This run uses the IHP SG13G2 PDK with a modified .lib file. The gates' delay, capacitance and power values were changed, so the results differ from those of the original IHP SG13G2. The other PDK files (.lef, .gds, wire RC) are unchanged.

[config.mk]
export PLATFORM = ihp-sg13g2
export DESIGN_NAME = uart_rx_oversampled
export DESIGN_NICKNAME = d
export VERILOG_FILES = /design/src/rtl/uart_rx_oversampled.sv
export SDC_FILE = /design/constraint.sdc
export NUM_CORES = 1
export LEC_CHECK = 0
export ABC_AREA = 1
export BUFFER_PORTS_ARGS = -buffer_cell sg13g2_buf_2
export CAP_MARGIN = 30
export CORE_MARGIN = 20
export CORE_UTILIZATION = 30
export CTS_CLUSTER_SIZE = 8
export DETAILED_ROUTE_END_ITERATION = 7
export LIB_FILES = /design/modified/sg13g2_stdcell_typ_1p20V_25C.lib
export PLACE_DENSITY = 0.54
export SLEW_MARGIN = 20
export SYNTH_ARGS = -nofsm -noshare
export SYNTH_HDL_FRONTEND = slang
export SYNTH_SLANG_ARGS = --single-unit
[constraint.sdc]
create_clock -name clk -period 1.1 [get_ports clk]
set_input_delay 0.22 -clock clk [delete_from_list [all_inputs] [get_ports clk]]
set_output_delay 0.22 -clock clk [all_outputs]
set_load 0.02 [all_outputs]
[src/rtl/uart_rx_oversampled.sv]
`default_nettype none
// ==========================================================================
// uart_rx_oversampled : oversampled UART receiver with ready/ack delivery,
//                       framing-error pulse and sticky overrun status.
// Rev 1.0
// ==========================================================================
module uart_rx_oversampled #(
  parameter int OVERSAMPLING = 16,
  parameter int DATA_BITS    = 8
) (
  input  logic                 clk,
  input  logic                 rst,
  input  logic                 tick,
  input  logic                 rx,
  input  logic                 data_ack,
  output logic [DATA_BITS-1:0] data_out,
  output logic                 data_ready,
  output logic                 frame_err,
  output logic                 overrun,
  output logic                 busy
);
  localparam int SW = $clog2(OVERSAMPLING);
  localparam int BW = $clog2(DATA_BITS + 1);
  localparam logic [SW-1:0] S_HALF = SW'(OVERSAMPLING / 2 - 1);
  localparam logic [SW-1:0] S_LAST = SW'(OVERSAMPLING - 1);
  localparam logic [BW-1:0] B_LAST = BW'(DATA_BITS - 1);

  typedef enum logic [1:0] {
    IDLE  = 2'd0,
    START = 2'd1,
    DATA  = 2'd2,
    STOP  = 2'd3
  } state_t;

  state_t                 state_q, state_d;
  logic                   sync1_q, sync1_d;
  logic                   sync2_q, sync2_d;
  logic                   prev_q, prev_d;
  logic [SW-1:0]          s_cnt_q, s_cnt_d;
  logic [BW-1:0]          bit_cnt_q, bit_cnt_d;
  logic [DATA_BITS-1:0]   shift_q, shift_d;
  logic [DATA_BITS-1:0]   data_out_q, data_out_d;
  logic                   data_ready_q, data_ready_d;
  logic                   frame_err_q, frame_err_d;
  logic                   overrun_q, overrun_d;
  logic                   busy_q, busy_d;

  always_comb begin
    sync1_d      = rx;
    sync2_d      = sync1_q;
    prev_d       = sync2_q;
    state_d      = state_q;
    s_cnt_d      = s_cnt_q;
    bit_cnt_d    = bit_cnt_q;
    shift_d      = shift_q;
    data_out_d   = data_out_q;
    data_ready_d = data_ready_q;
    overrun_d    = overrun_q;
    frame_err_d  = 1'b0;

    if (data_ready_q && data_ack) begin
      data_ready_d = 1'b0;
      overrun_d    = 1'b0;
    end

    case (state_q)
      IDLE: begin
        // Only a true high-to-low transition starts a frame; a held break does not.
        if (prev_q && !sync2_q) begin
          state_d = START;
          s_cnt_d = '0;
        end
      end
      START: begin
        if (tick) begin
          if (s_cnt_q == S_HALF) begin
            s_cnt_d   = '0;
            bit_cnt_d = '0;
            state_d   = sync2_q ? IDLE : DATA;
          end else begin
            s_cnt_d = s_cnt_q + 1'b1;
          end
        end
      end
      DATA: begin
        if (tick) begin
          if (s_cnt_q == S_LAST) begin
            s_cnt_d   = '0;
            shift_d   = {sync2_q, shift_q[DATA_BITS-1:1]};
            bit_cnt_d = bit_cnt_q + 1'b1;
            if (bit_cnt_q == B_LAST) state_d = STOP;
          end else begin
            s_cnt_d = s_cnt_q + 1'b1;
          end
        end
      end
      STOP: begin
        if (tick) begin
          if (s_cnt_q == S_LAST) begin
            s_cnt_d = '0;
            state_d = IDLE;
            if (sync2_q) begin
              // A coincident ack consumes the old word, never the one arriving now.
              data_out_d   = shift_q;
              data_ready_d = 1'b1;
              if (data_ready_q && !data_ack) overrun_d = 1'b1;
            end else begin
              frame_err_d = 1'b1;
            end
          end else begin
            s_cnt_d = s_cnt_q + 1'b1;
          end
        end
      end
      default: state_d = IDLE;
    endcase

    busy_d = (state_d != IDLE);
  end

  always_ff @(posedge clk or negedge rst) begin
    if (!rst) begin
      state_q      <= IDLE;
      sync1_q      <= 1'b1;
      sync2_q      <= 1'b1;
      prev_q       <= 1'b1;
      s_cnt_q      <= '0;
      bit_cnt_q    <= '0;
      shift_q      <= '0;
      data_out_q   <= '0;
      data_ready_q <= 1'b0;
      frame_err_q  <= 1'b0;
      overrun_q    <= 1'b0;
      busy_q       <= 1'b0;
    end else begin
      state_q      <= state_d;
      sync1_q      <= sync1_d;
      sync2_q      <= sync2_d;
      prev_q       <= prev_d;
      s_cnt_q      <= s_cnt_d;
      bit_cnt_q    <= bit_cnt_d;
      shift_q      <= shift_d;
      data_out_q   <= data_out_d;
      data_ready_q <= data_ready_d;
      frame_err_q  <= frame_err_d;
      overrun_q    <= overrun_d;
      busy_q       <= busy_d;
    end
  end

  assign data_out   = data_out_q;
  assign data_ready = data_ready_q;
  assign frame_err  = frame_err_q;
  assign overrun    = overrun_q;
  assign busy       = busy_q;

endmodule
`default_nettype wire

[ihp-sg13g2_excerpts/config.mk]
# Excerpt of ihp-sg13g2/config.mk
# The design's config.mk overrides what is set with ?=.
export DONT_USE_CELLS += \
sg13g2_lgcp_1 \
sg13g2_sighold \
sg13g2_slgcp_1 \
sg13g2_dfrbp_2
export CORE_MARGIN ?= 17.5
export PLACE_DENSITY ?= 0.65
export MIN_ROUTING_LAYER    ?= Metal2
export MAX_ROUTING_LAYER    ?= Metal5
[ihp-sg13g2_excerpts/tech.lef]
# Excerpt of ihp-sg13g2/lef/sg13g2_tech.lef
LAYER Metal2
  TYPE ROUTING ;
  DIRECTION VERTICAL ;
  PITCH 0.48 ;
  WIDTH 0.20 ;
END Metal2
LAYER Metal3
  TYPE ROUTING ;
  DIRECTION HORIZONTAL ;
  PITCH 0.42 ;
  WIDTH 0.20 ;
END Metal3
LAYER Metal4
  TYPE ROUTING ;
  DIRECTION VERTICAL ;
  PITCH 0.48 ;
  WIDTH 0.20 ;
END Metal4
LAYER Metal5
  TYPE ROUTING ;
  DIRECTION HORIZONTAL ;
  PITCH 0.42 ;
  WIDTH 0.20 ;
END Metal5
# Excerpt of ihp-sg13g2/lef/sg13g2_stdcell.lef
SITE CoreSite
  CLASS CORE ;
  SIZE 0.48 BY 3.78 ;
END CoreSite
[ihp-sg13g2_excerpts/setRC.tcl]
# Excerpt of ihp-sg13g2/setRC.tcl
# kohm/um and pF/um, for estimates until the routed wires are extracted.
set_layer_rc -layer Metal2 -resistance 2.53519E-03 -capacitance 1.69121E-04
set_layer_rc -layer Metal3 -resistance 1.54329E-03 -capacitance 1.82832E-04
set_layer_rc -layer Metal4 -resistance 6.31424E-04 -capacitance 1.66454E-04
set_layer_rc -layer Metal5 -resistance 6.84051E-04 -capacitance 8.57431E-05
set_wire_rc -signal -resistance 2.07259E-03 -capacitance 1.73072E-04
set_wire_rc -clock -resistance 2.48603E-03 -capacitance 1.44812E-04
[ihp-sg13g2_excerpts/modified/cells.lib]
/* modified .lib (not the original values) */
/* Excerpt of the modified library that the flow read. It holds, for a selection of cell families,
   the type with the most total area after synthesis of run 1. It also covers part of the worst
   setup path after layout of run 1. Delay tables are given for some arcs of that path, cut to the
   rows and columns near its slews and loads. Further tables are examples, with their first few
   index points only. Other cells, attributes and tables are omitted. */
/* /design/modified/sg13g2_stdcell_typ_1p20V_25C.lib (modified) */
library (sg13g2_stdcell_typ_1p20V_25C) {
  delay_model : table_lookup;
  capacitive_load_unit (1,pf);
  leakage_power_unit : "1pW";
  time_unit : "1ns";
  voltage_unit : "1V";
  input_threshold_pct_fall : 50;
  input_threshold_pct_rise : 50;
  nom_voltage : 1.2;
  output_threshold_pct_fall : 50;
  output_threshold_pct_rise : 50;
  slew_lower_threshold_pct_fall : 20;
  slew_lower_threshold_pct_rise : 20;
  slew_upper_threshold_pct_fall : 80;
  slew_upper_threshold_pct_rise : 80;
  power_lut_template (POWER_7x7ds1) {
    variable_1 : input_transition_time;
    variable_2 : total_output_net_capacitance;
  }
  lu_table_template (TIMING_DELAY_7x7ds1) {
    variable_1 : input_net_transition;
    variable_2 : total_output_net_capacitance;
  }
  power_lut_template (passive_POWER_7x1ds1) {
    variable_1 : input_transition_time;
  }
  cell (sg13g2_a21oi_1) {
    area : 9.072;
    cell_leakage_power : 43.5013;
    pin (Y) {
      direction : "output";
      function : "!((A1*A2)+B1)";
      timing () {
        related_pin : "A1";
        timing_sense : negative_unate;
        timing_type : combinational;
        cell_rise (TIMING_DELAY_7x7ds1) {
          index_1 ("0.0186, 0.0966, 0.174");
          index_2 ("0.001, 0.0234");
          values ( \
            "0.0342444, 0.130453", \
            "0.0530329, 0.154148", \
            "0.0633177, 0.17407" \
          );
        }
      }
    }
    pin (A1) {
      direction : "input";
      capacitance : 0.00295364;
    }
    pin (A2) {
      direction : "input";
      capacitance : 0.0029885;
    }
    pin (B1) {
      direction : "input";
      capacitance : 0.00282072;
    }
  }
  cell (sg13g2_buf_2) {
    area : 9.072;
    pin (X) {
      direction : "output";
      function : "A";
      timing () {
        related_pin : "A";
        timing_sense : positive_unate;
        timing_type : combinational;
        cell_rise (TIMING_DELAY_7x7ds1) {
          index_1 ("0.0186, 0.0966");
          index_2 ("0.001, 0.0468");
          values ( \
            "0.0420512, 0.0946515", \
            "0.0701313, 0.123542" \
          );
        }
      }
    }
    pin (A) {
      direction : "input";
      capacitance : 0.00193825;
    }
  }
  cell (sg13g2_buf_8) {
    area : 23.5872;
    cell_leakage_power : 332.491;
    pin (X) {
      direction : "output";
      function : "A";
    }
    pin (A) {
      direction : "input";
      capacitance : 0.00633868;
    }
  }
  cell (sg13g2_dfrbpq_1) {
    area : 48.9888;
    cell_leakage_power : 250.153;
    pin (Q) {
      direction : "output";
      function : "IQ";
      timing () {
        related_pin : "CLK";
        timing_sense : non_unate;
        timing_type : rising_edge;
        cell_rise (TIMING_DELAY_7x7ds1) {
          index_1 ("0.0186, 0.0966");
          index_2 ("0.001, 0.0234");
          values ( \
            "0.0875347, 0.124071", \
            "0.108574, 0.145433" \
          );
        }
      }
    }
    pin (CLK) {
      direction : "input";
      capacitance : 0.0026035;
      internal_power () {
        rise_power (passive_POWER_7x1ds1) {
          index_1 ("0.0186, 0.0966, 0.174");
          values ( \
            "0.00740136, 0.00714254, 0.00716022" \
          );
        }
      }
    }
    pin (D) {
      direction : "input";
      capacitance : 0.00133444;
    }
    pin (RESET_B) {
      direction : "input";
      capacitance : 0.00478146;
    }
    ff (IQ,IQN) {
      clear : "RESET_B'";
      clocked_on : "CLK";
      next_state : "D";
    }
  }
  cell (sg13g2_inv_1) {
    area : 5.4432;
    cell_leakage_power : 32.7617;
    pin (Y) {
      direction : "output";
      function : "!(A)";
      timing () {
        related_pin : "A";
        timing_sense : negative_unate;
        timing_type : combinational;
        cell_rise (TIMING_DELAY_7x7ds1) {
          index_1 ("0.0186, 0.0966");
          index_2 ("0.001, 0.0234");
          values ( \
            "0.0156292, 0.0645216", \
            "0.0302734, 0.096808" \
          );
        }
      }
    }
    pin (A) {
      direction : "input";
      capacitance : 0.00215059;
    }
  }
  cell (sg13g2_nand2_1) {
    area : 7.2576;
    cell_leakage_power : 40.6228;
    pin (Y) {
      direction : "output";
      function : "!(A*B)";
      timing () {
        related_pin : "A";
        timing_sense : negative_unate;
        timing_type : combinational;
        cell_rise (TIMING_DELAY_7x7ds1) {
          index_1 ("0.0186, 0.0966, 0.174");
          index_2 ("0.001, 0.0234, 0.039");
          values ( \
            "0.0120405, 0.046036, 0.0689509", \
            "0.023164, 0.0686419, 0.0923742", \
            "0.028715, 0.0865532, 0.11312" \
          );
        }
      }
      internal_power () {
        related_pin : "B";
        rise_power (POWER_7x7ds1) {
          index_1 ("0.0186, 0.0966");
          index_2 ("0.001, 0.0234");
          values ( \
            "0.0015537, 0.00167122", \
            "0.00143219, 0.00156279" \
          );
        }
      }
    }
    pin (A) {
      direction : "input";
      capacitance : 0.00230874;
    }
    pin (B) {
      direction : "input";
      capacitance : 0.0023825;
    }
  }
  cell (sg13g2_nor2_1) {
    area : 7.2576;
    cell_leakage_power : 52.2418;
    pin (Y) {
      direction : "output";
      function : "!(A+B)";
      timing () {
        related_pin : "A";
        timing_sense : negative_unate;
        timing_type : combinational;
        cell_rise (TIMING_DELAY_7x7ds1) {
          index_1 ("0.0186, 0.0966, 0.174");
          index_2 ("0.001, 0.0234, 0.039");
          values ( \
            "0.0314609, 0.129688, 0.197022", \
            "0.049208, 0.15303, 0.220591", \
            "0.058851, 0.173397, 0.241819" \
          );
        }
      }
    }
    pin (A) {
      direction : "input";
      capacitance : 0.00249336;
    }
    pin (B) {
      direction : "input";
      capacitance : 0.00239363;
    }
  }
  cell (sg13g2_o21ai_1) {
    area : 9.072;
    cell_leakage_power : 50.656;
    pin (Y) {
      direction : "output";
      function : "!((A1+A2)*B1)";
      timing () {
        related_pin : "A1";
        timing_sense : negative_unate;
        timing_type : combinational;
        cell_rise (TIMING_DELAY_7x7ds1) {
          index_1 ("0.0186, 0.0966, 0.174");
          index_2 ("0.001, 0.0234");
          values ( \
            "0.0421101, 0.140885", \
            "0.0600694, 0.1613", \
            "0.0717469, 0.178772" \
          );
        }
      }
      internal_power () {
        related_pin : "B1";
        rise_power (POWER_7x7ds1) {
          index_1 ("0.0186, 0.0966, 0.174");
          index_2 ("0.001, 0.0234");
          values ( \
            "0.00205411, 0.00267701", \
            "0.00186809, 0.00239073", \
            "0.00204793, 0.00221528" \
          );
        }
      }
    }
    pin (A1) {
      direction : "input";
      capacitance : 0.00320297;
    }
    pin (A2) {
      direction : "input";
      capacitance : 0.00317357;
    }
    pin (B1) {
      direction : "input";
      capacitance : 0.00304915;
    }
  }
}
The following results are with the modified .lib, not the original.
* Yosys cells after proc, flatten, opt, wreduce, memory -nomap -nowiden
Cells that the tools add are included.
W data, S select, Z words.
** Word-level totals
- Bits of input ports :: 5
- Bits in latches :: 0
- Logic and storage cells :: 75
- Output and inout bits :: 12
- ROM bits :: 0
- Memories :: 0
- Flip-flop bits (word level) :: 33
- RAM bits :: 0
** Cells by class
- Equality and inequality tests :: 12
- $add $sub $neg :: 2
- Mux-type cells :: 36
- Shift operators :: 0
- Reduce and logical (&&, ||, !) cells :: 13
- Divide/modulo/power cells :: 0
- $lt $le $gt $ge :: 0
- Multiply operators :: 0
- Bitwise logic cells :: 0
** Operators with widths (number)
- $mux W4 :: 9
- $mux W2 :: 9
- $mux W1 :: 15
- $pmux W4 S3 :: 1
- $ne A2 B2 Y1 const B :: 5
- $add A4 B1 Y4 const B :: 2
- $eq A4 B3 Y1 const B :: 2
- $pmux W2 S4 :: 1
- $pmux W4 S2 :: 1
- $reduce_and A3 Y1 :: 2
- $reduce_and A5 Y1 :: 1
- $eq A2 B2 Y1 const B :: 2
- $eq A4 B4 Y1 const B :: 1
- $reduce_and A4 Y1 :: 1
- $reduce_bool A2 Y1 :: 2
- $logic_and A1 B1 Y1 :: 3
- $eq A2 B1 Y1 const B :: 1
- $logic_not A1 Y1 :: 2
- $logic_not A2 Y1 :: 1
- $ne A2 B1 Y1 const B :: 1
- $reduce_or A2 Y1 :: 1

* Longest topological paths before layout
Gate-level depths: netlist of run 1.
- Depth after elaboration :: 7
- Gate-level depth with buffers :: 8
- Gate-level depth less buffers :: 8

* Worst setup path after synthesis of run 1
No wires, ideal clock.
- Path kind :: input to register
- Start point :: input port tick
- End point :: register data_out_q[0], in the netlist data_out[0]
- Arrival time :: 0.449 ns
- Path slack :: 0.584 ns
- Path buffers :: 1
- Stages on the path :: 5
- Setup time :: 0.067 ns
- Cell sequence :: nand2_1 nor2_2 nand2_2 buf_8 o21ai_1
** On the way
- Cells in the longest elaborated chain, start to end :: 1
** Ends and longest elaborated chain
- from (decl) :: line 13 : input logic tick,
- $reduce_and A4 Y1 (no line)
- to (signal assigned) :: line 143 : data_out_q <= data_out_d;
- to (decl) :: line 42 : logic [DATA_BITS-1:0] data_out_q, data_out_d;
No other way between the ends.
A chain may end at the register's enable or synchronous reset.

* Worst setup path after layout of run 1
- Start point :: register data_ready_q, in the netlist data_ready
- End point :: output port data_ready
** RTL lines
- from (decl) :: line 43 : logic data_ready_q, data_ready_d;
- from (signal assigned) :: line 144 : data_ready_q <= data_ready_d;
- to (decl) :: line 17 : output logic data_ready,
No word-level cell between the ends.

* The excerpt's cells in the synthesized netlist of run 1
** Instances and area
- dfrbpq_1 :: number 33, area 1616.6 um^2
- nand2_1 :: number 42, area 304.8 um^2
- o21ai_1 :: number 22, area 199.6 um^2
- inv_1 :: number 29, area 157.9 um^2
- nor2_1 :: number 7, area 50.8 um^2
- buf_8 :: number 1, area 23.6 um^2
- a21oi_1 :: number 2, area 18.1 um^2
- buf_2 :: number 1, area 9.1 um^2
- other types (8) :: number 28, area 272.2 um^2
- all cells :: number 165, area 2652.7 um^2

* Slew, load and delay along the final worst setup path of run 1
With extracted wires. A load is pins plus wire; the timer also models wire resistance, so a delay can differ from the table's value at that load.
** Start of the path
- Path kind :: register to output
- Launch clock arrival :: 0.1495 ns
** Arcs
- dfrbpq_1 :: timing arc CLK -> Q, edge in and out rise -> rise, input wire delay 0.0000 ns, slew at the input 0.0279 ns, fanout 3, load capacitance 0.0099 pF, arc delay 0.1045 ns, arrival at the output 0.2540 ns
- buf_2 :: timing arc A -> X, edge in and out rise -> rise, input wire delay 0.0000 ns, slew at the input 0.0278 ns, fanout 1, load capacitance 0.0219 pF, arc delay 0.0693 ns, arrival at the output 0.3233 ns
** At the end point
- Arrival time :: 0.3236 ns
- Data required time :: 0.8800 ns
- Path slack :: 0.5564 ns

The following results are with the modified .lib, not the original.
==> impl_metrics.prom, run 1 <==
# TYPE chip_impl_metric gauge
chip_impl_metric{name="insertion_delay",unit="ns"} 0.15
chip_impl_metric{name="synth_area_per_cell",unit="um^2"} 16.1
chip_impl_metric{name="seqCellArea",unit="um^2"} 1620
chip_impl_metric{name="tightest_slew",unit="ns"} 0.169
chip_impl_info{name="worst-setup-path-type",value="register to output pin"} 1
chip_impl_metric{name="vias",unit=""} 1069
chip_impl_metric{name="netlist_instances",unit=""} 165
chip_impl_metric{name="cts.reportedPaths.clkPinSlew",unit="ns"} 0.03
chip_impl_metric{name="place_area",unit="um^2"} 2820
chip_impl_metric{name="worst_ep_required_time",unit="ns"} 0.88
chip_impl_metric{name="drive_above_1_share",unit="%"} 18.6
chip_impl_metric{name="cp_arrival",unit="ns"} 0.32
chip_impl_info{name="run_status",value="complete, no violations"} 1
chip_impl_metric{name="maximum_buffer_depth_of_the_clock_tree",unit=""} 2
chip_impl_metric{name="tns",unit="ns"} 0
chip_impl_info{name="netlist_top_cells_area",value="dfrbpq_1 61%, nand2_1 11%, o21ai_1 7.5%"} 1
chip_impl_info{name="startpoint_of_the_most_critical_setup_path",value="data_ready"} 1
chip_impl_metric{name="grt_antenna_before_repair",unit=""} 0
chip_impl_metric{name="timing_hold_violations_final",unit=""} 0
chip_impl_metric{name="ctsHtreeMaxLevel",unit=""} 3
chip_impl_metric{name="worst-r2r-cell-count",unit=""} 5
chip_impl_metric{name="cts_repair_resize_count",unit=""} 0
chip_impl_info{name="rsz0062_at_grt",value="false"} 1
chip_impl_metric{name="num_tap_cells",unit=""} 0
chip_impl_metric{name="antennaDiodeCount",unit=""} 0
chip_impl_info{name="worst_path_max_delay_cell",value="dfrbpq_1"} 1
chip_impl_info{name="most_common_library_cell_in_the_layout_ignoring_fill_and_taps",value="nand2_1"} 1
chip_impl_metric{name="netlist.area_leader.share",unit="%"} 60.9
chip_impl_metric{name="initial_core_util",unit="%"} 31.2
chip_impl_metric{name="width_of_the_die",unit="um"} 134
chip_impl_metric{name="die_y",unit="um"} 134
chip_impl_metric{name="io_pins",unit=""} 17
chip_impl_metric{name="fmax",unit="MHz"} 1840
chip_impl_metric{name="globalplace.congestion",unit=""} 0.461
chip_impl_metric{name="cts_sinks",unit=""} 33
chip_impl_metric{name="wire_per_inst",unit="um"} 18.5
chip_impl_info{name="crit-reg2reg-launch",value="s_cnt_q[2]"} 1
chip_impl_info{name="startpoint_type",value="register"} 1
chip_impl_metric{name="crit_buf_inv",unit=""} 1
chip_impl_metric{name="maxCapViolCount",unit=""} 0
chip_impl_metric{name="seq_area_frac_synth",unit="%"} 60.9
chip_impl_metric{name="gr_usage_total",unit="%"} 3.33
chip_impl_metric{name="finalNetCount",unit=""} 204
chip_impl_info{name="clk_root_buffer_cell",value="buf_4"} 1
chip_impl_metric{name="grt_max_degree",unit=""} 9
chip_impl_metric{name="syn2layout_area_growth",unit="%"} 15.2
chip_impl_info{name="min_path_type",value="register to register"} 1
chip_impl_metric{name="drv_fanout",unit=""} 0
chip_impl_metric{name="final_critical_path_setup_slack",unit="ns"} 0.556
chip_impl_metric{name="synth.ff_latch_count",unit=""} 33
chip_impl_metric{name="grt_overflow",unit=""} 0
chip_impl_metric{name="multiInputGateArea",unit="um^2"} 831
chip_impl_metric{name="yosysWarningCount",unit=""} 1
chip_impl_info{name="critical_path.reg2reg.endpoint",value="data_out[7]"} 1
chip_impl_metric{name="nFillCells",unit=""} 551
chip_impl_metric{name="synth_fp_nets",unit=""} 170
chip_impl_metric{name="drtAntennaViolNets",unit=""} 0
chip_impl_metric{name="worstSetupPathDepth",unit=""} 1
chip_impl_metric{name="cts-buffers-inserted",unit=""} 9
chip_impl_metric{name="report.final.setup_viol",unit=""} 0
chip_impl_metric{name="fin_area",unit="um^2"} 3060
chip_impl_metric{name="vdd_drop_max",unit="V"} 0.00670
chip_impl_metric{name="die_area",unit="um^2"} 18000
chip_impl_metric{name="timing.clock.skew",unit="ns"} 0.00268
chip_impl_metric{name="wire_length_of_the_first_global_routing_pass",unit="mm"} 6.39
chip_impl_info{name="final_cell_mix",value="42 x nand2_1, 33 x dfrbpq_1, 29 x inv_1, 22 x o21ai_1"} 1
chip_impl_metric{name="portion_of_the_clock_cycle_consumed_by_the_worst_path_in_the_final_layout",unit="%"} 49.4
chip_impl_metric{name="synth.lib_cells_used.distinct",unit=""} 16
chip_impl_metric{name="drt_drc_violations_left",unit=""} 0
chip_impl_metric{name="std_cell_rows",unit=""} 24
chip_impl_metric{name="drt_iter0_markers",unit=""} 41
chip_impl_metric{name="critical_path_peak_fanout",unit=""} 3
chip_impl_metric{name="maxSlewHeadroom",unit="%"} 93.3
chip_impl_info{name="worst_setup_path_end_kind",value="output pin"} 1
chip_impl_metric{name="flop2flop_setup_slack",unit="ns"} 0.58
chip_impl_metric{name="drt-pass1-iter-count",unit=""} 3
chip_impl_metric{name="worst_slack_at_placement",unit="ns"} 0.448
chip_impl_metric{name="cts_hold_repair.buffers",unit=""} 0
chip_impl_info{name="capture_point_of_the_critical_path",value="data_ready"} 1
chip_impl_metric{name="route.final.wire_length",unit="mm"} 3.78
chip_impl_metric{name="slowest_delay",unit="ns"} 0.10
chip_impl_metric{name="total_leakage_power",unit="nW"} 258
chip_impl_metric{name="power.density_cell_area",unit="nW/um^2"} 747
chip_impl_metric{name="final_hpwl_dp",unit="mm"} 2.84
chip_impl_metric{name="vias_in_the_first_global_route",unit=""} 1124
chip_impl_metric{name="final-max-slew-violation-count",unit=""} 0
chip_impl_info{name="yosys_most_used_dff",value="dfrbpq_1"} 1
chip_impl_info{name="cp_cell_sequence",value="buf_2"} 1
chip_impl_metric{name="postCtsSetupRepairBufs",unit=""} 0
chip_impl_info{name="netlist.top_cell.by_area",value="dfrbpq_1"} 1
chip_impl_metric{name="post_synth_instance_area",unit="um^2"} 2650
chip_impl_info{name="critical-path-top-delay-family",value="flip-flops"} 1
chip_impl_metric{name="placement.io_buffers",unit=""} 16
chip_impl_metric{name="core-area",unit="um^2"} 8490
chip_impl_metric{name="min_period",unit="ns"} 0.544
chip_impl_info{name="tritoncts",value="built"} 1
chip_impl_metric{name="routed_vias_inst",unit=""} 5.24
[cell families (layout without fill, tap and decap cells)]
| kind of cell | count (synthesis) | count (layout) | share of synthesized area, % |
|---|---|---|---|
| AND/OR/NAND/NOR | 76 | 76 | 23.1 |
| buffers and inverters | 32 | 71 | 7.73 |
| flip-flops | 33 | 33 | 60.9 |
| AO/OA/AOI/OAI | 24 | 24 | 8.21 |
[Yosys cell counts, types with 2 or more instances]
cell type	number
nand2b_1	4
nor2_2	3
inv_1	29
nor2_1	7
a21oi_1	2
dfrbpq_1	33
nand2_1	42
o21ai_1	22
nand2_2	3
nand3_1	14
[worst min-delay path by stage]
stage / start / endpoint / slack [ns] / cells past startpoint
6_report: sync1_q / prev_d / 0.11 / 0
5_1_grt: sync1_q / prev_d / 0.11 / 0
4_1_cts: sync1_q / prev_d / 0.11 / 0
3_5_place_dp: sync1_q / prev_d / 0.10 / 0
3_3_place_gp: sync1_q / prev_d / 0.10 / 0
2_1_floorplan: sync1_q / prev_d / 0.10 / 0
[per-layer routing]
| metal | part of all wire [%] | routed length [um] | track usage, % | up-vias |
|---|---|---|---|---|
| Metal5 | 0 | 0 | 0 | - |
| Metal2 | 57 | 2160 | 8.66 | 451 |
| Metal1 | - | - | - | 616 |
| Metal4 | 0.77 | 29 | 0 | 0 |
| Metal3 | 42 | 1590 | 5.11 | 2 |
[metrics by stage]
step                      total power [W]  hold WS [ns]  std cells  util (%)
after floorplan                   0.00145         0.101        165         -
after global placement            0.00154         0.102        188      33.2
after detailed placement          0.00154         0.102        188      33.2
after CTS                         0.00232         0.106        204      36.0
after global routing              0.00243         0.108        204      36.0
final                             0.00228         0.106        204      36.0
[sequential cells by signal (all words and copies together), names as in the netlist]
name	flops
data_ready	1
bit_cnt_q	4
s_cnt_q	4
state_q	2
prev_q	1
busy	1
shift_q	8
prev_d	1
data_out	8
frame_err	1
sync1_q	1
overrun	1
[layout make-up]
type                            count  share of cell area (%)
Clock buffer                       16                    7.60
Multi-Input combinational cell    100                    27.2
Sequential cell                    33                    52.9
Inverter                           29                    5.17
Timing Repair Buffer               26                    7.13
[where the power goes]
group | internal, W | switching, W
Clock | 0.000480 | 0.000273
Combinational | 0.000112 | 0.000169
Sequential | 0.00120 | 0.0000530
Power figures use the tool's default switching activity.
==> inputs of run 2 (changes only) <==
==> constraint.sdc (replaced) <==
create_clock -name clk -period 0.8 [get_ports clk]
set_input_delay 0.16 -clock clk [delete_from_list [all_inputs] [get_ports clk]]
set_output_delay 0.16 -clock clk [all_outputs]
set_load 0.02 [all_outputs]
The following results are with the modified .lib, not the original.
==> run 2 against run 1 <==
Die area unchanged. Critical path depth up 6. Clock skew down 0.0011 ns. Worst hold slack worse by 0.027 ns. Cell area up 0.30%. Non-clock buffer count up 1. Sequential share of layout area down 0.16 points. Clock power up 37%. Via count down 1.1%. Routed wire length unchanged. Clock-buffer cell count unchanged. Combinational power up 39%.
==> impl_metrics.prom, run 2 (synthesis results as in run 1) <==
# TYPE chip_impl_metric gauge
chip_impl_info{name="run_status",value="complete, no violations"} 1
chip_impl_info{name="clk_root_buffer_cell",value="buf_4"} 1
chip_impl_metric{name="postCtsSetupRepairBufs",unit=""} 0
chip_impl_info{name="tritoncts",value="built"} 1
chip_impl_metric{name="total_leakage_power",unit="nW"} 254
chip_impl_metric{name="tightest_slew",unit="ns"} 0.133
chip_impl_metric{name="drive_above_1_share",unit="%"} 19.0
chip_impl_metric{name="cp_arrival",unit="ns"} 0.63
chip_impl_info{name="worst_setup_path_end_kind",value="register"} 1
chip_impl_metric{name="globalplace.congestion",unit=""} 0.461
chip_impl_info{name="min_path_type",value="input pin to register"} 1
chip_impl_metric{name="cells_on_worst_hold_path",unit=""} 2
chip_impl_metric{name="drt_drc_violations_left",unit=""} 0
chip_impl_metric{name="post_layout_nonfiller_instances",unit=""} 205
chip_impl_info{name="hp-start",value="rx"} 1
chip_impl_metric{name="worst_ep_required_time",unit="ns"} 0.89
chip_impl_metric{name="die_y",unit="um"} 134
chip_impl_info{name="worst-setup-path-type",value="register to register"} 1
chip_impl_metric{name="core-area",unit="um^2"} 8490
chip_impl_metric{name="worst-r2r-cell-count",unit=""} 7
chip_impl_metric{name="timing.clock.skew",unit="ns"} 0.00154
chip_impl_metric{name="placement.io_buffers",unit=""} 16
chip_impl_metric{name="vias",unit=""} 1057
chip_impl_metric{name="power.density_cell_area",unit="nW/um^2"} 1020
chip_impl_metric{name="ctsHtreeMaxLevel",unit=""} 3
chip_impl_metric{name="maximum_buffer_depth_of_the_clock_tree",unit=""} 2
chip_impl_metric{name="wire_per_inst",unit="um"} 18.4
chip_impl_metric{name="final-max-slew-violation-count",unit=""} 0
chip_impl_info{name="final_cell_mix",value="42 x nand2_1, 33 x dfrbpq_1, 29 x inv_1, 22 x o21ai_1, 17 x buf_2"} 1
chip_impl_info{name="worst_path_max_delay_cell",value="dfrbpq_1"} 1
chip_impl_metric{name="cts.reportedPaths.clkPinSlew",unit="ns"} 0.03
chip_impl_info{name="holdPathEnd",value="sync1_q"} 1
chip_impl_metric{name="maxSlewHeadroom",unit="%"} 94.7
chip_impl_metric{name="min_period",unit="ns"} 0.539
chip_impl_metric{name="nFillCells",unit=""} 565
chip_impl_metric{name="drt_iter0_markers",unit=""} 49
chip_impl_metric{name="grt_antenna_before_repair",unit=""} 0
chip_impl_info{name="most_common_library_cell_in_the_layout_ignoring_fill_and_taps",value="nand2_1"} 1
chip_impl_metric{name="timing_hold_violations_final",unit=""} 0
chip_impl_metric{name="portion_of_the_clock_cycle_consumed_by_the_worst_path_in_the_final_layout",unit="%"} 67.4
chip_impl_metric{name="final_hpwl_dp",unit="mm"} 2.90
chip_impl_info{name="critical_path.reg2reg.endpoint",value="overrun"} 1
chip_impl_metric{name="std_cell_rows",unit=""} 24
chip_impl_metric{name="route.final.wire_length",unit="mm"} 3.78
chip_impl_metric{name="antennaDiodeCount",unit=""} 0
chip_impl_metric{name="drt-pass1-iter-count",unit=""} 3
chip_impl_metric{name="routed_vias_inst",unit=""} 5.16
chip_impl_metric{name="grt_overflow",unit=""} 0
chip_impl_metric{name="finalNetCount",unit=""} 205
chip_impl_metric{name="final_critical_path_setup_slack",unit="ns"} 0.261
chip_impl_metric{name="vias_in_the_first_global_route",unit=""} 1113
chip_impl_metric{name="whs",unit="ns"} 0.0791
chip_impl_metric{name="syn2layout_area_growth",unit="%"} 15.5
chip_impl_metric{name="io_pins",unit=""} 17
chip_impl_metric{name="num_tap_cells",unit=""} 0
chip_impl_metric{name="metal3WireLength",unit="mm"} 1.59
chip_impl_metric{name="placed_cells",unit=""} 189
chip_impl_metric{name="fmax",unit="MHz"} 1850
chip_impl_metric{name="insertion_delay",unit="ns"} 0.15
chip_impl_metric{name="cts_repair_resize_count",unit=""} 0
chip_impl_metric{name="critical_path_peak_fanout",unit=""} 6
chip_impl_info{name="startpoint_type",value="register"} 1
chip_impl_metric{name="cts_hold_repair.buffers",unit=""} 0
chip_impl_metric{name="width_of_the_die",unit="um"} 134
chip_impl_metric{name="initial_core_util",unit="%"} 31.2
chip_impl_info{name="crit-reg2reg-launch",value="s_cnt_q[1]"} 1
chip_impl_metric{name="route.layer.metal2.wl",unit="mm"} 2.19
chip_impl_metric{name="flop2flop_setup_slack",unit="ns"} 0.26
chip_impl_metric{name="gr_usage_total",unit="%"} 3.21
chip_impl_metric{name="cts_sinks",unit=""} 33
chip_impl_metric{name="wire_length_of_the_first_global_routing_pass",unit="mm"} 6.29
chip_impl_metric{name="drv_fanout",unit=""} 0
chip_impl_metric{name="slowest_delay",unit="ns"} 0.11
chip_impl_metric{name="cts-buffers-inserted",unit=""} 9
chip_impl_metric{name="route.metal4.wl",unit="um"} 0
chip_impl_metric{name="worst_slack_at_placement",unit="ns"} 0.195
chip_impl_metric{name="die_area",unit="um^2"} 18000
chip_impl_metric{name="grt_max_degree",unit=""} 9
chip_impl_metric{name="crit_buf_inv",unit=""} 2
chip_impl_metric{name="vdd_drop_max",unit="V"} 0.00678
chip_impl_metric{name="report.final.setup_viol",unit=""} 0
chip_impl_metric{name="maxCapViolCount",unit=""} 0
chip_impl_metric{name="drtAntennaViolNets",unit=""} 0
chip_impl_info{name="rsz0062_at_grt",value="false"} 1
chip_impl_info{name="cp_cell_sequence",value="nand3_1, nor2_2, nand2_2, buf_1, o21ai_1, nand2_1, inv_1"} 1
chip_impl_metric{name="tns",unit="ns"} 0
chip_impl_info{name="critical-path-top-delay-family",value="simple AND/OR/NAND/NOR gates"} 1
[run 2: cell count changes in the layout (fill, tap and decap cells not counted), sizes merged]
cell  change
buf       +1
[run 2: where the power goes]
group / total (W) / switching, W / internal (W)
logic: 0.000391 / 0.000236 / 0.000155
clock network: 0.00103 / 0.000368 / 0.000660
registers: 0.00172 / 0.0000753 / 0.00164
[run 2: how the worst max path moves through the flow]
stage	start	endpoint	slack, ns	cells after the start
4_1_cts	s_cnt_q[1]	overrun	0.24	7
3_5_place_dp	tick	overrun	0.20	8
3_3_place_gp	tick	overrun	0.20	8
5_1_grt	s_cnt_q[1]	state_q[0]	0.19	7
6_report	s_cnt_q[1]	overrun	0.26	7
2_1_floorplan	tick	data_out[0]	0.34	5
[run 2: cell type report]
type	instances	area, um^2	share of cell area [%]
clock buffer	16	232	7.58
inverter	29	158	5.15
multi-input combinational	100	831	27.1
sequential	33	1620	52.8
timing repair buffer	27	227	7.40
[run 2: worst reg2reg max path: stages, from the launching register on]
cell,delay [ns]
dfrbpq_1,0.11
nand3_1,0.07
nor2_2,0.06
nand2_2,0.05
buf_1,0.09
o21ai_1,0.06
nand2_1,0.03
inv_1,0.02
[run 2: layer usage]
layer   global-route usage, %  vias to the layer above  part of all wire [%]
Metal1                      -                      617                     -
Metal5                      0                        -                     0
Metal4                      0                        0                     0
Metal2                   8.28                      440                    58
Metal3                   4.97                        0                    42
[run 2: through the flow]
step	area [um^2]	power (W)	util [%]
floorplan	2650	0.00200	-
global placement	2830	0.00213	33.4
detailed placement	2830	0.00213	33.4
CTS	3060	0.00318	36.1
global route	3060	0.00332	36.1
finish	3060	0.00314	36.1
==> inputs of run 3 (changes only) <==
--- a/config.mk
+++ b/config.mk
@@ -5,7 +5,7 @@
 export SDC_FILE = /design/constraint.sdc
 export NUM_CORES = 1
 export LEC_CHECK = 0
-export ABC_AREA = 1
+export ABC_AREA = 0
 export BUFFER_PORTS_ARGS = -buffer_cell sg13g2_buf_2
 export CAP_MARGIN = 30
 export CORE_MARGIN = 20
The following results are with the modified .lib, not the original.
==> run 3 against run 2 <==
Setup slack worse by 0.083 ns. Routed wire length up 3.0%. Global-route usage about the same. Synthesized area up 3.3%. Clock skew up 0.0019 ns. First-iteration DRC count up 35%. Utilization down 0.63 points. Critical endpoint is now bit_cnt_q[3]. Largest cell class unchanged.
==> impl_metrics.prom, run 3 <==
# TYPE chip_impl_metric gauge
chip_impl_metric{name="portion_of_the_clock_cycle_consumed_by_the_worst_path_in_the_final_layout",unit="%"} 77.8
chip_impl_info{name="capture_point_of_the_critical_path",value="bit_cnt_q[3]"} 1
chip_impl_metric{name="grt_overflow",unit=""} 0
chip_impl_metric{name="fmax",unit="MHz"} 1610
chip_impl_info{name="yosys_most_used_dff",value="dfrbpq_1"} 1
chip_impl_metric{name="power.density_cell_area",unit="nW/um^2"} 1260
chip_impl_metric{name="die_y",unit="um"} 136
chip_impl_metric{name="drt_iter0_markers",unit=""} 66
chip_impl_info{name="worst_path_max_delay_cell",value="dfrbpq_1"} 1
chip_impl_metric{name="maximum_buffer_depth_of_the_clock_tree",unit=""} 2
chip_impl_metric{name="initial_core_util",unit="%"} 31.8
chip_impl_info{name="final_cell_mix",value="33 x dfrbpq_1, 17 x buf_2, 16 x buf_4, 15 x mux2_1, 13 x buf_1"} 1
chip_impl_info{name="worst-setup-path-type",value="register to register"} 1
chip_impl_metric{name="width_of_the_die",unit="um"} 136
chip_impl_metric{name="cts_sinks",unit=""} 33
chip_impl_info{name="critical-path-top-delay-family",value="simple AND/OR/NAND/NOR gates"} 1
chip_impl_metric{name="report.final.setup_viol",unit=""} 0
chip_impl_info{name="netlist.top_cell.by_area",value="dfrbpq_1"} 1
chip_impl_metric{name="seq_area_frac_synth",unit="%"} 59.0
chip_impl_metric{name="maxSlewHeadroom",unit="%"} 92.9
chip_impl_metric{name="timing.clock.skew",unit="ns"} 0.00349
chip_impl_metric{name="placed_cells",unit=""} 150
chip_impl_metric{name="min_period",unit="ns"} 0.622
chip_impl_info{name="synth_common_cells",value="33 x dfrbpq_1, 15 x mux2_1, 8 x a21oi_1, 8 x nand3_1, 7 x o21ai_1"} 1
chip_impl_metric{name="cts-buffers-inserted",unit=""} 9
chip_impl_metric{name="routed_vias_inst",unit=""} 6.05
chip_impl_info{name="most_common_library_cell_in_the_layout_ignoring_fill_and_taps",value="dfrbpq_1"} 1
chip_impl_metric{name="synth_fp_nets",unit=""} 133
chip_impl_metric{name="vias_in_the_first_global_route",unit=""} 1023
chip_impl_info{name="startpoint_type",value="register"} 1
chip_impl_info{name="critical_path.reg2reg.endpoint",value="bit_cnt_q[3]"} 1
chip_impl_info{name="run_status",value="complete, no violations"} 1
chip_impl_metric{name="maxCapViolCount",unit=""} 0
chip_impl_metric{name="antennaDiodeCount",unit=""} 0
chip_impl_metric{name="vdd_drop_max",unit="V"} 0.00694
chip_impl_metric{name="vias",unit=""} 1004
chip_impl_metric{name="worst-r2r-cell-count",unit=""} 5
chip_impl_info{name="worst_setup_path_end_kind",value="register"} 1
chip_impl_metric{name="final_hpwl_dp",unit="mm"} 2.95
chip_impl_info{name="rsz0062_at_grt",value="false"} 1
chip_impl_info{name="tritoncts",value="built"} 1
chip_impl_metric{name="synth.lib_cells_used.distinct",unit=""} 26
chip_impl_info{name="crit-reg2reg-launch",value="state_q[1]"} 1
chip_impl_metric{name="placement.io_buffers",unit=""} 16
chip_impl_metric{name="die_area",unit="um^2"} 18400
chip_impl_metric{name="final_util",unit="%"} 35.5
chip_impl_metric{name="wire_length_of_the_first_global_routing_pass",unit="mm"} 6.13
chip_impl_metric{name="post_synth_instance_area",unit="um^2"} 2740
chip_impl_info{name="critPathMostFrequentCell",value="or2_1"} 1
chip_impl_metric{name="place_area",unit="um^2"} 2830
chip_impl_metric{name="insertion_delay",unit="ns"} 0.15
chip_impl_metric{name="worst_ep_required_time",unit="ns"} 0.88
chip_impl_metric{name="finalNetCount",unit=""} 166
chip_impl_metric{name="drv_fanout",unit=""} 0
chip_impl_metric{name="final-max-slew-violation-count",unit=""} 0
chip_impl_metric{name="timing_hold_violations_final",unit=""} 0
chip_impl_metric{name="netlist.area_leader.share",unit="%"} 59.0
chip_impl_metric{name="cts_repair_resize_count",unit=""} 0
chip_impl_metric{name="drtAntennaViolNets",unit=""} 0
chip_impl_metric{name="flop2flop_setup_slack",unit="ns"} 0.18
chip_impl_info{name="startpoint_of_the_most_critical_setup_path",value="state_q[1]"} 1
chip_impl_metric{name="tightest_slew",unit="ns"} 0.178
chip_impl_info{name="cp_cell_sequence",value="buf_1, or2_1, or2_1, nand2_1, a221oi_1"} 1
chip_impl_metric{name="cts_hold_repair.buffers",unit=""} 0
chip_impl_metric{name="io_pins",unit=""} 17
chip_impl_metric{name="ctsHtreeMaxLevel",unit=""} 3
chip_impl_metric{name="slowest_delay",unit="ns"} 0.11
chip_impl_metric{name="core-area",unit="um^2"} 8620
chip_impl_metric{name="critical_path_peak_fanout",unit=""} 7
chip_impl_metric{name="crit_buf_inv",unit=""} 1
chip_impl_metric{name="gr_usage_total",unit="%"} 3.18
chip_impl_metric{name="synth.ff_latch_count",unit=""} 33
chip_impl_metric{name="post_layout_nonfiller_instances",unit=""} 166
chip_impl_metric{name="drt-pass1-iter-count",unit=""} 4
chip_impl_metric{name="drt_drc_violations_left",unit=""} 0
chip_impl_metric{name="wire_per_inst",unit="um"} 23.4
chip_impl_info{name="netlist_top_cells_area",value="dfrbpq_1 59%, mux2_1 9.9%, buf_8 5.2%"} 1
chip_impl_info{name="min_path_type",value="input pin to register"} 1
chip_impl_metric{name="num_tap_cells",unit=""} 0
chip_impl_metric{name="std_cell_rows",unit=""} 24
chip_impl_metric{name="route.final.wire_length",unit="mm"} 3.89
chip_impl_info{name="clk_root_buffer_cell",value="buf_4"} 1
chip_impl_metric{name="globalplace.congestion",unit=""} 0.473
chip_impl_metric{name="worstSetupPathDepth",unit=""} 5
chip_impl_info{name="synth.most_common_cell",value="dfrbpq_1"} 1
chip_impl_metric{name="grt_max_degree",unit=""} 9
chip_impl_metric{name="postCtsSetupRepairBufs",unit=""} 0
chip_impl_metric{name="drive_above_1_share",unit="%"} 21.1
chip_impl_metric{name="cts.reportedPaths.clkPinSlew",unit="ns"} 0.03
chip_impl_metric{name="total_leakage_power",unit="nW"} 265
chip_impl_metric{name="fin_area",unit="um^2"} 3060
chip_impl_metric{name="netlist_instances",unit=""} 128
chip_impl_metric{name="synth_area_per_cell",unit="um^2"} 21.4
chip_impl_metric{name="cp_arrival",unit="ns"} 0.70
chip_impl_metric{name="yosysWarningCount",unit=""} 1
chip_impl_metric{name="syn2layout_area_growth",unit="%"} 11.6
chip_impl_metric{name="tns",unit="ns"} 0
chip_impl_metric{name="grt_antenna_before_repair",unit=""} 0
[run 3: worst register-to-register path, delay by kind of cell, from the launching register on]
family                 cells  stage delay, ns
flip-flops                 1            0.11
AND/OR/NAND/NOR            3            0.26
AO/OA/AOI/OAI              1            0.10
buffers and inverters      1            0.09
[run 3: layout make-up]
| type | instances | area, um^2 |
|---|---|---|
| multi-input cells | 83 | 938 |
| inverters | 4 | 21.8 |
| repair buffers | 30 | 249 |
| clock buffers | 16 | 232 |
| flip-flops and latches | 33 | 1620 |
| fillers | 550 | 5560 |
[run 3: logic make-up after synthesis]
kind of cell	after synthesis	share of synthesized area, %
xor+xnor	4	2.12
flops	33	59.0
mux	15	9.93
simple gates	44	15.0
compound gates	20	7.21
buf+inv	12	6.76
[run 3: report_power, final]
part / switching (W) / internal (W)
sequential: 0.000199 / 0.00184
combinational: 0.000427 / 0.000334
clock: 0.000390 / 0.000660
total: 0.00102 / 0.00283
[run 3: worst min path at each step]
stage          cells after the start    start  endpoint
6_report                           2       rx   sync1_q
5_1_grt                            2       rx   sync1_q
4_1_cts                            2       rx   sync1_q
3_5_place_dp                       0  sync1_q    prev_d
3_3_place_gp                       0  sync1_q    prev_d
2_1_floorplan                      0  sync1_q    prev_d
[run 3: stage by stage]
step / hold slack, ns / setup WS (ns) / power, W
finish: 0.0783 / 0.178 / 0.00385
global route: 0.0623 / 0.125 / 0.00408
CTS: 0.0704 / 0.164 / 0.00388
detailed placement: 0.104 / 0.0688 / 0.00280
floorplan: 0.101 / 0.165 / 0.00271
global placement: 0.102 / 0.0760 / 0.00277
[run 3: layer usage]
metal / global-route usage (%) / share of wire, % / wire length [um] / vias up
Metal3: 5.18 / 47 / 1830 / 10
Metal1: - / - / - / 548
Metal4: 0 / 0.33 / 13 / 0
Metal2: 7.86 / 53 / 2050 / 446
Metal5: 0 / 0 / 0 / -
